### config.mk
export PLATFORM = asap7
export DESIGN_NAME = rej_uniform_sampler
export DESIGN_NICKNAME = d
export VERILOG_FILES = /design/src/rtl/kyber_pkg.sv /design/src/rtl/rej_triple_decode.sv /design/src/rtl/rej_uniform_sampler.sv
export SDC_FILE = /design/constraint.sdc
export NUM_CORES = 2
export LEC_CHECK = 0
export BUFFER_PORTS_ARGS = -buffer_cell BUFx2_ASAP7_75t_R
export CORE_MARGIN = 1.2
export CORE_UTILIZATION = 45
export CORNER = BC
export CTS_CLUSTER_DIAMETER = 10
export CTS_CLUSTER_SIZE = 30
export DETAILED_ROUTE_END_ITERATION = 7
export GPL_TIMING_DRIVEN = 0
export PLACE_DENSITY = 0.64
export SYNTH_ARGS = -nofsm -noshare
export SYNTH_HDL_FRONTEND = slang
export SYNTH_HIERARCHICAL = 1
export SYNTH_MINIMUM_KEEP_SIZE = 0
export SYNTH_SLANG_ARGS = --single-unit
### constraint.sdc
# times in ps, capacitances in fF
create_clock -name clk -period 950 [get_ports clk]
set_input_delay 190 -clock clk [delete_from_list [all_inputs] [get_ports clk]]
set_output_delay 190 -clock clk [all_outputs]
set_load 10 [all_outputs]
### src/rtl/kyber_pkg.sv
// Shared Kyber constants, coefficient type and sampler state encoding
// used along the matrix-A generation path.
package kyber_pkg;

   localparam int unsigned KYBER_Q           = 32'd3329;
   localparam int unsigned KYBER_N           = 32'd256;
   localparam int unsigned SHAKE128_RATE     = 32'd1344;
   localparam int unsigned TRIPLES_PER_BLOCK = SHAKE128_RATE / 32'd24;

   typedef logic [11:0] coeff_t;

   typedef enum logic [2:0] {
      IDLE     = 3'd0,
      WAIT_BLK = 3'd1,
      PARSE    = 3'd2,
      REQ      = 3'd3,
      DONE     = 3'd4
   } sampler_state_e;

   // A candidate survives rejection only when strictly below q.
   function automatic logic coeff_below_q(input coeff_t c);
      return (c < 12'(KYBER_Q));
   endfunction

endpackage

### src/rtl/rej_triple_decode.sv
// Splits one 3-byte group {b2,b1,b0} into the two 12-bit Parse candidates
// and flags which of them fall below q.
module rej_triple_decode
   import kyber_pkg::*;
(
   input  logic [23:0] triple,
   output coeff_t      d1,
   output coeff_t      d2,
   output logic        d1_ok,
   output logic        d2_ok
);

   // d1 = b0 + 256*(b1 mod 16) and d2 = b1/16 + 16*b2 are plain bit fields.
   assign d1    = triple[11:0];
   assign d2    = triple[23:12];
   assign d1_ok = coeff_below_q(d1);
   assign d2_ok = coeff_below_q(d2);

endmodule

### src/rtl/rej_uniform_sampler.sv
// Kyber Parse rejection sampler: pulls squeezed rate blocks and streams
// 256 coefficients below q, requesting a new squeeze when a block runs dry.
module rej_uniform_sampler
   import kyber_pkg::*;
(
   input  logic                     clk,
   input  logic                     rst_n,
   input  logic                     start,
   input  logic [SHAKE128_RATE-1:0] block_in,
   input  logic                     block_valid,
   output logic                     block_ready,
   output logic                     squeeze_req,
   output coeff_t                   coeff_out,
   output logic [7:0]               coeff_idx,
   output logic                     coeff_valid,
   input  logic                     coeff_ready,
   output logic                     busy,
   output logic                     done
);

   localparam logic [5:0] LAST_TRIPLE = 6'(TRIPLES_PER_BLOCK - 32'd1);
   localparam logic [8:0] LAST_COUNT  = 9'(KYBER_N - 32'd1);

   sampler_state_e           state_r, state_nx_s;
   logic [SHAKE128_RATE-1:0] blk_r;
   logic [5:0]               triple_r, triple_nx_s;
   logic                     half_r, half_nx_s;
   logic [8:0]               count_r, count_nx_s;
   logic                     load_blk_s;
   logic [10:0]              bit_base_s;
   logic [23:0]              triple_bits_s;
   coeff_t                   d1_s, d2_s, cand_s;
   logic                     d1_ok_s, d2_ok_s, cand_ok_s;
   logic                     take_s, advance_s;

   assign bit_base_s    = 11'(triple_r) * 11'd24;
   assign triple_bits_s = blk_r[bit_base_s +: 24];

   rej_triple_decode u_decode (
      .triple (triple_bits_s),
      .d1     (d1_s),
      .d2     (d2_s),
      .d1_ok  (d1_ok_s),
      .d2_ok  (d2_ok_s)
   );

   assign cand_s    = half_r ? d2_s : d1_s;
   assign cand_ok_s = half_r ? d2_ok_s : d1_ok_s;

   // Outputs decode from registered state, so stalls cannot disturb them.
   assign coeff_valid = (state_r == PARSE) && cand_ok_s;
   assign coeff_out   = coeff_valid ? cand_s : 12'd0;
   assign coeff_idx   = count_r[7:0];
   assign block_ready = (state_r == WAIT_BLK);
   assign squeeze_req = (state_r == REQ);
   assign done        = (state_r == DONE);
   assign busy        = (state_r == WAIT_BLK) || (state_r == PARSE) || (state_r == REQ);

   assign take_s    = coeff_valid && coeff_ready;
   assign advance_s = take_s || !cand_ok_s;

   // Next-state, pointer and counter decisions.
   always_comb begin
      state_nx_s  = state_r;
      triple_nx_s = triple_r;
      half_nx_s   = half_r;
      count_nx_s  = count_r;
      load_blk_s  = 1'b0;
      case (state_r)
         IDLE, DONE: begin
            if (start) begin
               state_nx_s  = WAIT_BLK;
               count_nx_s  = 9'd0;
               triple_nx_s = 6'd0;
               half_nx_s   = 1'b0;
            end else begin
               state_nx_s  = state_r;
            end
         end
         WAIT_BLK: begin
            if (block_valid) begin
               load_blk_s  = 1'b1;
               triple_nx_s = 6'd0;
               half_nx_s   = 1'b0;
               state_nx_s  = PARSE;
            end else begin
               state_nx_s  = WAIT_BLK;
            end
         end
         PARSE: begin
            if (take_s && (count_r == LAST_COUNT)) begin
               count_nx_s = count_r + 9'd1;
               state_nx_s = DONE;
            end else if (advance_s) begin
               count_nx_s = take_s ? (count_r + 9'd1) : count_r;
               if (!half_r) begin
                  half_nx_s = 1'b1;
               end else if (triple_r == LAST_TRIPLE) begin
                  state_nx_s = REQ;
               end else begin
                  half_nx_s   = 1'b0;
                  triple_nx_s = triple_r + 6'd1;
               end
            end else begin
               state_nx_s = PARSE;
            end
         end
         REQ:     state_nx_s = WAIT_BLK;
         default: state_nx_s = IDLE;
      endcase
   end

   // State register.
   always_ff @(posedge clk or negedge rst_n) begin
      if (!rst_n) begin
         state_r <= IDLE;
      end else begin
         state_r <= state_nx_s;
      end
   end

   // Block buffer, candidate pointer and accepted-coefficient count.
   always_ff @(posedge clk or negedge rst_n) begin
      if (!rst_n) begin
         blk_r    <= '0;
         triple_r <= 6'd0;
         half_r   <= 1'b0;
         count_r  <= 9'd0;
      end else begin
         blk_r    <= load_blk_s ? block_in : blk_r;
         triple_r <= triple_nx_s;
         half_r   <= half_nx_s;
         count_r  <= count_nx_s;
      end
   end

endmodule

### Word level (Yosys, flattened, before mapping)

Cells that the tools add are included.

* add/subtract/negate cells: 2
* multiply operators: 1
* order comparisons: 2
* equality and inequality tests: 16
* shifts and indexed selects: 1
* mux-type cells: 31
* reduce and logical (&&, ||, !) cells: 15

Operator list (count)
* $shiftx 1344x12->24: 1
* $mux 6: 6
* $mux 9: 4
* $lt 12x12->1 const B: 2
* $mux 12: 2
* $pmux 6 s3: 1
* $pmux 9 s2: 1
* $mux 3: 5
* $ne 2x2->1 const B: 6
* $pmux 3 s4: 1
* $add 9x1->9 const B: 1
* $eq 9x8->1 const B: 1
* $mux 1: 9
* $mul 6x2->8 const B: 1
* $reduce_and 7->1: 1
* $add 6x1->6 const B: 1
* $eq 3x2->1 const B: 2
* $eq 6x6->1 const B: 1
* $ne 3x2->1 const B: 2
* $reduce_and 5->1: 1
* $ne 4x2->1 const B: 1
* $ne 4x3->1 const B: 1
* $reduce_and 4->1: 1
* $eq 3x1->1 const B: 1
* 11 further kinds: 15

* register bits: 1363
* bits of input ports: 1349
* output and inout bits: 25
* logic and storage cells: 73

### Depth between registers and ports, before layout

* word-level depth: 10
* depth in mapped cells: 20
* depth with buffers taken out: 15

### Modules after synthesis

The synthesis kept the hierarchy.

Modules (own cells, without submodules)
* rej_uniform_sampler: instances 1, cells an instance 7022, area each 1015.555 µm², seq. area each 516.686 µm²
* rej_triple_decode: instances 1, cells an instance 34, area each 2.770 µm², seq. area each 0.000 µm²

### Worst setup path after synthesis

OpenSTA, ideal clock, no wires.

* path kind: register to output
* from: register triple_r[0]
* to: output port coeff_out[0]
* data arrival time: 387.9 ps
* data required time: 760.0 ps
* path slack: 372.1 ps
* cell stages (with the launch flop): 18
* buffers on the path: 6
* path through: DFFASRHQNx1 -> BUFx6f -> BUFx6f -> BUFx4f -> BUFx4f -> BUFx2 -> OA211x2 -> OA33x2 -> AO33x2 -> OA21x2 -> OR4x1 -> OA21x2 -> OAI21x1 -> AND2x2 -> AOI21x1 -> NOR2x1 -> BUFx2 -> AND2x2

* longest elaborated chain between the ends: 6
* elaborated cells on any way between the ends: 8
* those cells by class: mul: 1; order compare: 2; shift: 1; mux: 3; reduce/logical: 1

RTL lines
* from (decl): line rej_uniform_sampler.sv:26 `logic [5:0] triple_r, triple_nx_s;`
* from (signal assigned): line rej_uniform_sampler.sv:131 `triple_r <= triple_nx_s;`
* $mul 6x2->8: line rej_uniform_sampler.sv:36 `assign bit_base_s = 11'(triple_r) * 11'd24;`
* $shiftx 1344x12->24: line rej_uniform_sampler.sv:37 `assign triple_bits_s = blk_r[bit_base_s +: 24];`
* via triple_bits_s[1]: line rej_uniform_sampler.sv:31 `logic [23:0] triple_bits_s;`
* $lt 12x12->1: line kyber_pkg.sv:22 `return (c < 12'(KYBER_Q));`
* via d1_ok_s: line rej_uniform_sampler.sv:33 `logic d1_ok_s, d2_ok_s, cand_ok_s;`
* $mux 1: line rej_uniform_sampler.sv:48 `assign cand_ok_s = half_r ? d2_ok_s : d1_ok_s;`
* $logic_and 1x1->1: line rej_uniform_sampler.sv:51 `assign coeff_valid = (state_r == PARSE) && cand_ok_s;`
* via coeff_valid: line rej_uniform_sampler.sv:15 `output logic coeff_valid,`
* $mux 12: line rej_uniform_sampler.sv:52 `assign coeff_out = coeff_valid ? cand_s : 12'd0;`
* to (decl): line rej_uniform_sampler.sv:13 `output coeff_t coeff_out,`

The timed path passes the listed nets, and every way through them passes these cells.

### Worst setup path after layout

* from: register triple_r[2]
* to: output port coeff_out[8]

* longest elaborated chain between the ends: 6
* elaborated cells on any way between the ends: 8
* those cells by class: mul: 1; order compare: 2; shift: 1; mux: 3; reduce/logical: 1

RTL lines (line)
* $mul 6x2->8: rej_uniform_sampler.sv:36
* $shiftx 1344x12->24: rej_uniform_sampler.sv:37
* via triple_bits_s[1]: rej_uniform_sampler.sv:31
* $lt 12x12->1: kyber_pkg.sv:22
* via d1_ok_s: rej_uniform_sampler.sv:33
* $mux 1: rej_uniform_sampler.sv:48
* $logic_and 1x1->1: rej_uniform_sampler.sv:51
* $mux 12: rej_uniform_sampler.sv:52

The timed path passes the listed nets, and every way through them passes these cells.

==> results_dict.tcl <==
set metrics [dict create \
    leakage_nw 621 \
    final_nets 11200 \
    cp-end-kind "output port" \
    setup_viol_count_final 0 \
    cts_setup_buffers 0 \
    worst_pin_slew_ps 392 \
    worst_path_most_repeated_cell "BUFx2" \
    route.detailed.drc 0 \
    htree_levels 3 \
    cp.arrival_ps 615 \
    cts_buffers 77 \
    die_y_um 50.0 \
    grt_pass1_wl_mm 59.8 \
    worst-path-stages 17 \
    routedWlPerCell_um 4.48 \
    period_share 0.847 \
    diodes 0 \
    synth_seq_cells 1363 \
    gr-total-overflow 0 \
    rr_worst_depth 18 \
    pin_count 1374 \
    crit_buf_inv 5 \
    vias 89900 \
    ant_nets 0 \
    holdBufCountCts 0 \
    slowest_delay_ps 47 \
    crit_chain "BUFx3 -> BUFx2 -> NOR2x1 -> BUFx2 -> AOI22x1 -> OA211x2 -> OR4x1 -> OA21x2 -> OR4x1 -> OA21x2 -> OAI21x1 -> AND2x2 -> AOI21x1 -> NOR2x1 -> BUFx2 -> AND2x2 -> BUFx2" \
    syn_area_per_cell_um2 0.144 \
    start_kind "flop" \
    p_per_area_nw_per_um2 10500 \
    ys_seq_area_frac 0.507 \
    dp_hpwl_mm 37.3 \
    critPathSlowestCell "BUFx2" \
    placedCellCount 10200 \
    maxCapViolCount 0 \
    rsz0062_at_grt "false" \
    hold_class "flop to flop" \
    synthCells 7056 \
    cts_resized 0 \
    hold_ws_ps 38.5 \
    track_usage 0.214 \
    synth_area_um2 1020 \
    final_layout_size_suffix_gt1_frac 0.360 \
    irDropWorstVdd_uv 3860 \
    syn_to_final_growth_pct 22.4 \
    cp_max_fo 10 \
    portBuffers 1373 \
    routed_wl_mm 46.6 \
    clk_pin_slew_ps 16 \
    skew_ps 12.6 \
    cp.required_ps 760 \
    die_x_um 50.0 \
    place_congestion 0.679 \
    slew_headroom -0.225 \
    drt-initial-drc-count 2560 \
    yosys_warnings 33 \
    timing.setup.tns_ps 0 \
    clock_sinks 1363 \
    core_region_area_um2 2250 \
    fin_cells 10400 \
    drtPass1Iterations 6 \
    outcome "finished, violations left" \
    yosysUniqueCellTypes 31 \
    timing.final.hold_violations 0 \
    initial_core_util 0.454 \
    fin_crit_ps 805 \
    crit_family "simple AND/OR/NAND/NOR gates" \
    cts_buffer_depth 3 \
    hold_depth 1 \
    viasPerCell 8.65 \
    cts_root_buf "BUFx16f" \
    rows 175 \
    violations "slew limit" \
    die_area_um2 2500 \
    maxSlewViolCount 142 \
    grt_max_degree 123 \
    cts_tree "built" \
    insertion_delay_ps 89 \
    clock.fmax_mhz 1240 \
    critPathKind "flop to output port" \
    grt_pass1_vias 74600 \
]
## synth_stat cells
master,number,area [um2]
AND4x1,27,2.76
OR4x1,32,3.27
INVx2,1,0.0583
BUFx4f,5,0.583
AO221x1,20,2.92
OAI21x1,19,2.22
INVx1,441,19.3
OR5x1,1,0.117
AO33x2,4,0.583
AO22x1,40,5.25
OA211x2,302,35.2
OA31x2,1,0.219
TIEHIx1,1,0.0437
BUFx3,23,2.01
OA222x2,42,7.35
BUFx2,564,41.1
DFFASRHQNx1,1363,517
OR2x2,8,0.700
AND3x1,51,4.46
NAND2x1,621,54.3
OA33x2,15,2.19
AO21x1,1431,125
AND2x2,716,62.6
BUFx6f,3,0.437
AOI21x1,6,0.700
AOI22x1,83,12.1
NOR2x1,745,65.2
AOI221x1,20,4.08
OA21x2,364,37.1
XNOR2x2,2,0.321
OR3x1,105,9.19
## metrics by stage
step / area (um2) / util / setup WS (ps) / total power [mW]
global route: 1250 / 0.555 / 142 / 13.2
detailed placement: 1200 / 0.532 / 255 / 10.7
finish: 1250 / 0.555 / 145 / 13.0
global placement: 1190 / 0.530 / -1281 / 10.9
CTS: 1250 / 0.555 / 150 / 12.9
floorplan: 1080 / - / 372 / 9.23
## area by class of cell
cell class	count	area, um2
Clock inverter	52	14.6
Tap cell	438	12.8
Fill cell	12300	999
Inverter	442	19.3
Clock buffer	92	36.3
Multi-Input combinational cell	4655	438
Sequential cell	1363	517
Timing Repair Buffer	1387	105
Tie cell	1363	59.6
Buffer	595	44.1
## placed cells by master (no fill, tap or decap), types with 40 or more instances in the layout
cell and count:
AND2x2 716, AND3x1 51, AO21x1 1431, AO22x1 40, AOI22x1 83, BUFx2 1937, BUFx24 75, DFFASRHQNx1 1363
INVx1 441, NAND2x1 621, NOR2x1 745, OA211x2 302, OA21x2 364, OA222x2 42, OR3x1 105, TIEHIx1 1363
## per-layer routing
layer  GRT usage  up-vias  routed length [um]
M7       0.00177        -                  52
M6       0.00442       22                 139
M5        0.0837       86                3100
M4         0.135     1624                9480
M3         0.386    10600               19900
M2         0.460    49700               13900
M1             -    27800                   -
## power by group
group / internal, mW / leakage (nW) / switching [mW]
combinational: 3.03 / 418 / 3.40
sequential: 3.66 / 158 / 0.752
clock: 1.23 / 45.2 / 0.975
## registers in the layout, summed over array words and instances, names as in the netlist
name	count
half_r	1
state_r	3
blk_r	1344
triple_r	6
count_r	9
## final timing paths
path	slack, ps	from	end
max	145	triple_r[2]	coeff_out[8]
min	38	count_r[8]	count_r[8]
max reg2reg	417	triple_r[2]	triple_r[0]
min reg2reg	38	count_r[8]	count_r[8]
max in group asynchronous	317	rst_n	blk_r[685]
min in group asynchronous	120	rst_n	blk_r[1216]
## cell families after synthesis
group                     after synthesis  share of synthesized area
and+or+nand+nor                      2306                      0.199
other                                   1                  0.0000430
xor gates and xnor gates                2                   0.000315
buffers and inverters                1037                     0.0624
DFF                                  1363                      0.507
AOI/OAI and AO/OA                    2347                      0.231
Note: power is estimated with default switching activity, not from simulation.
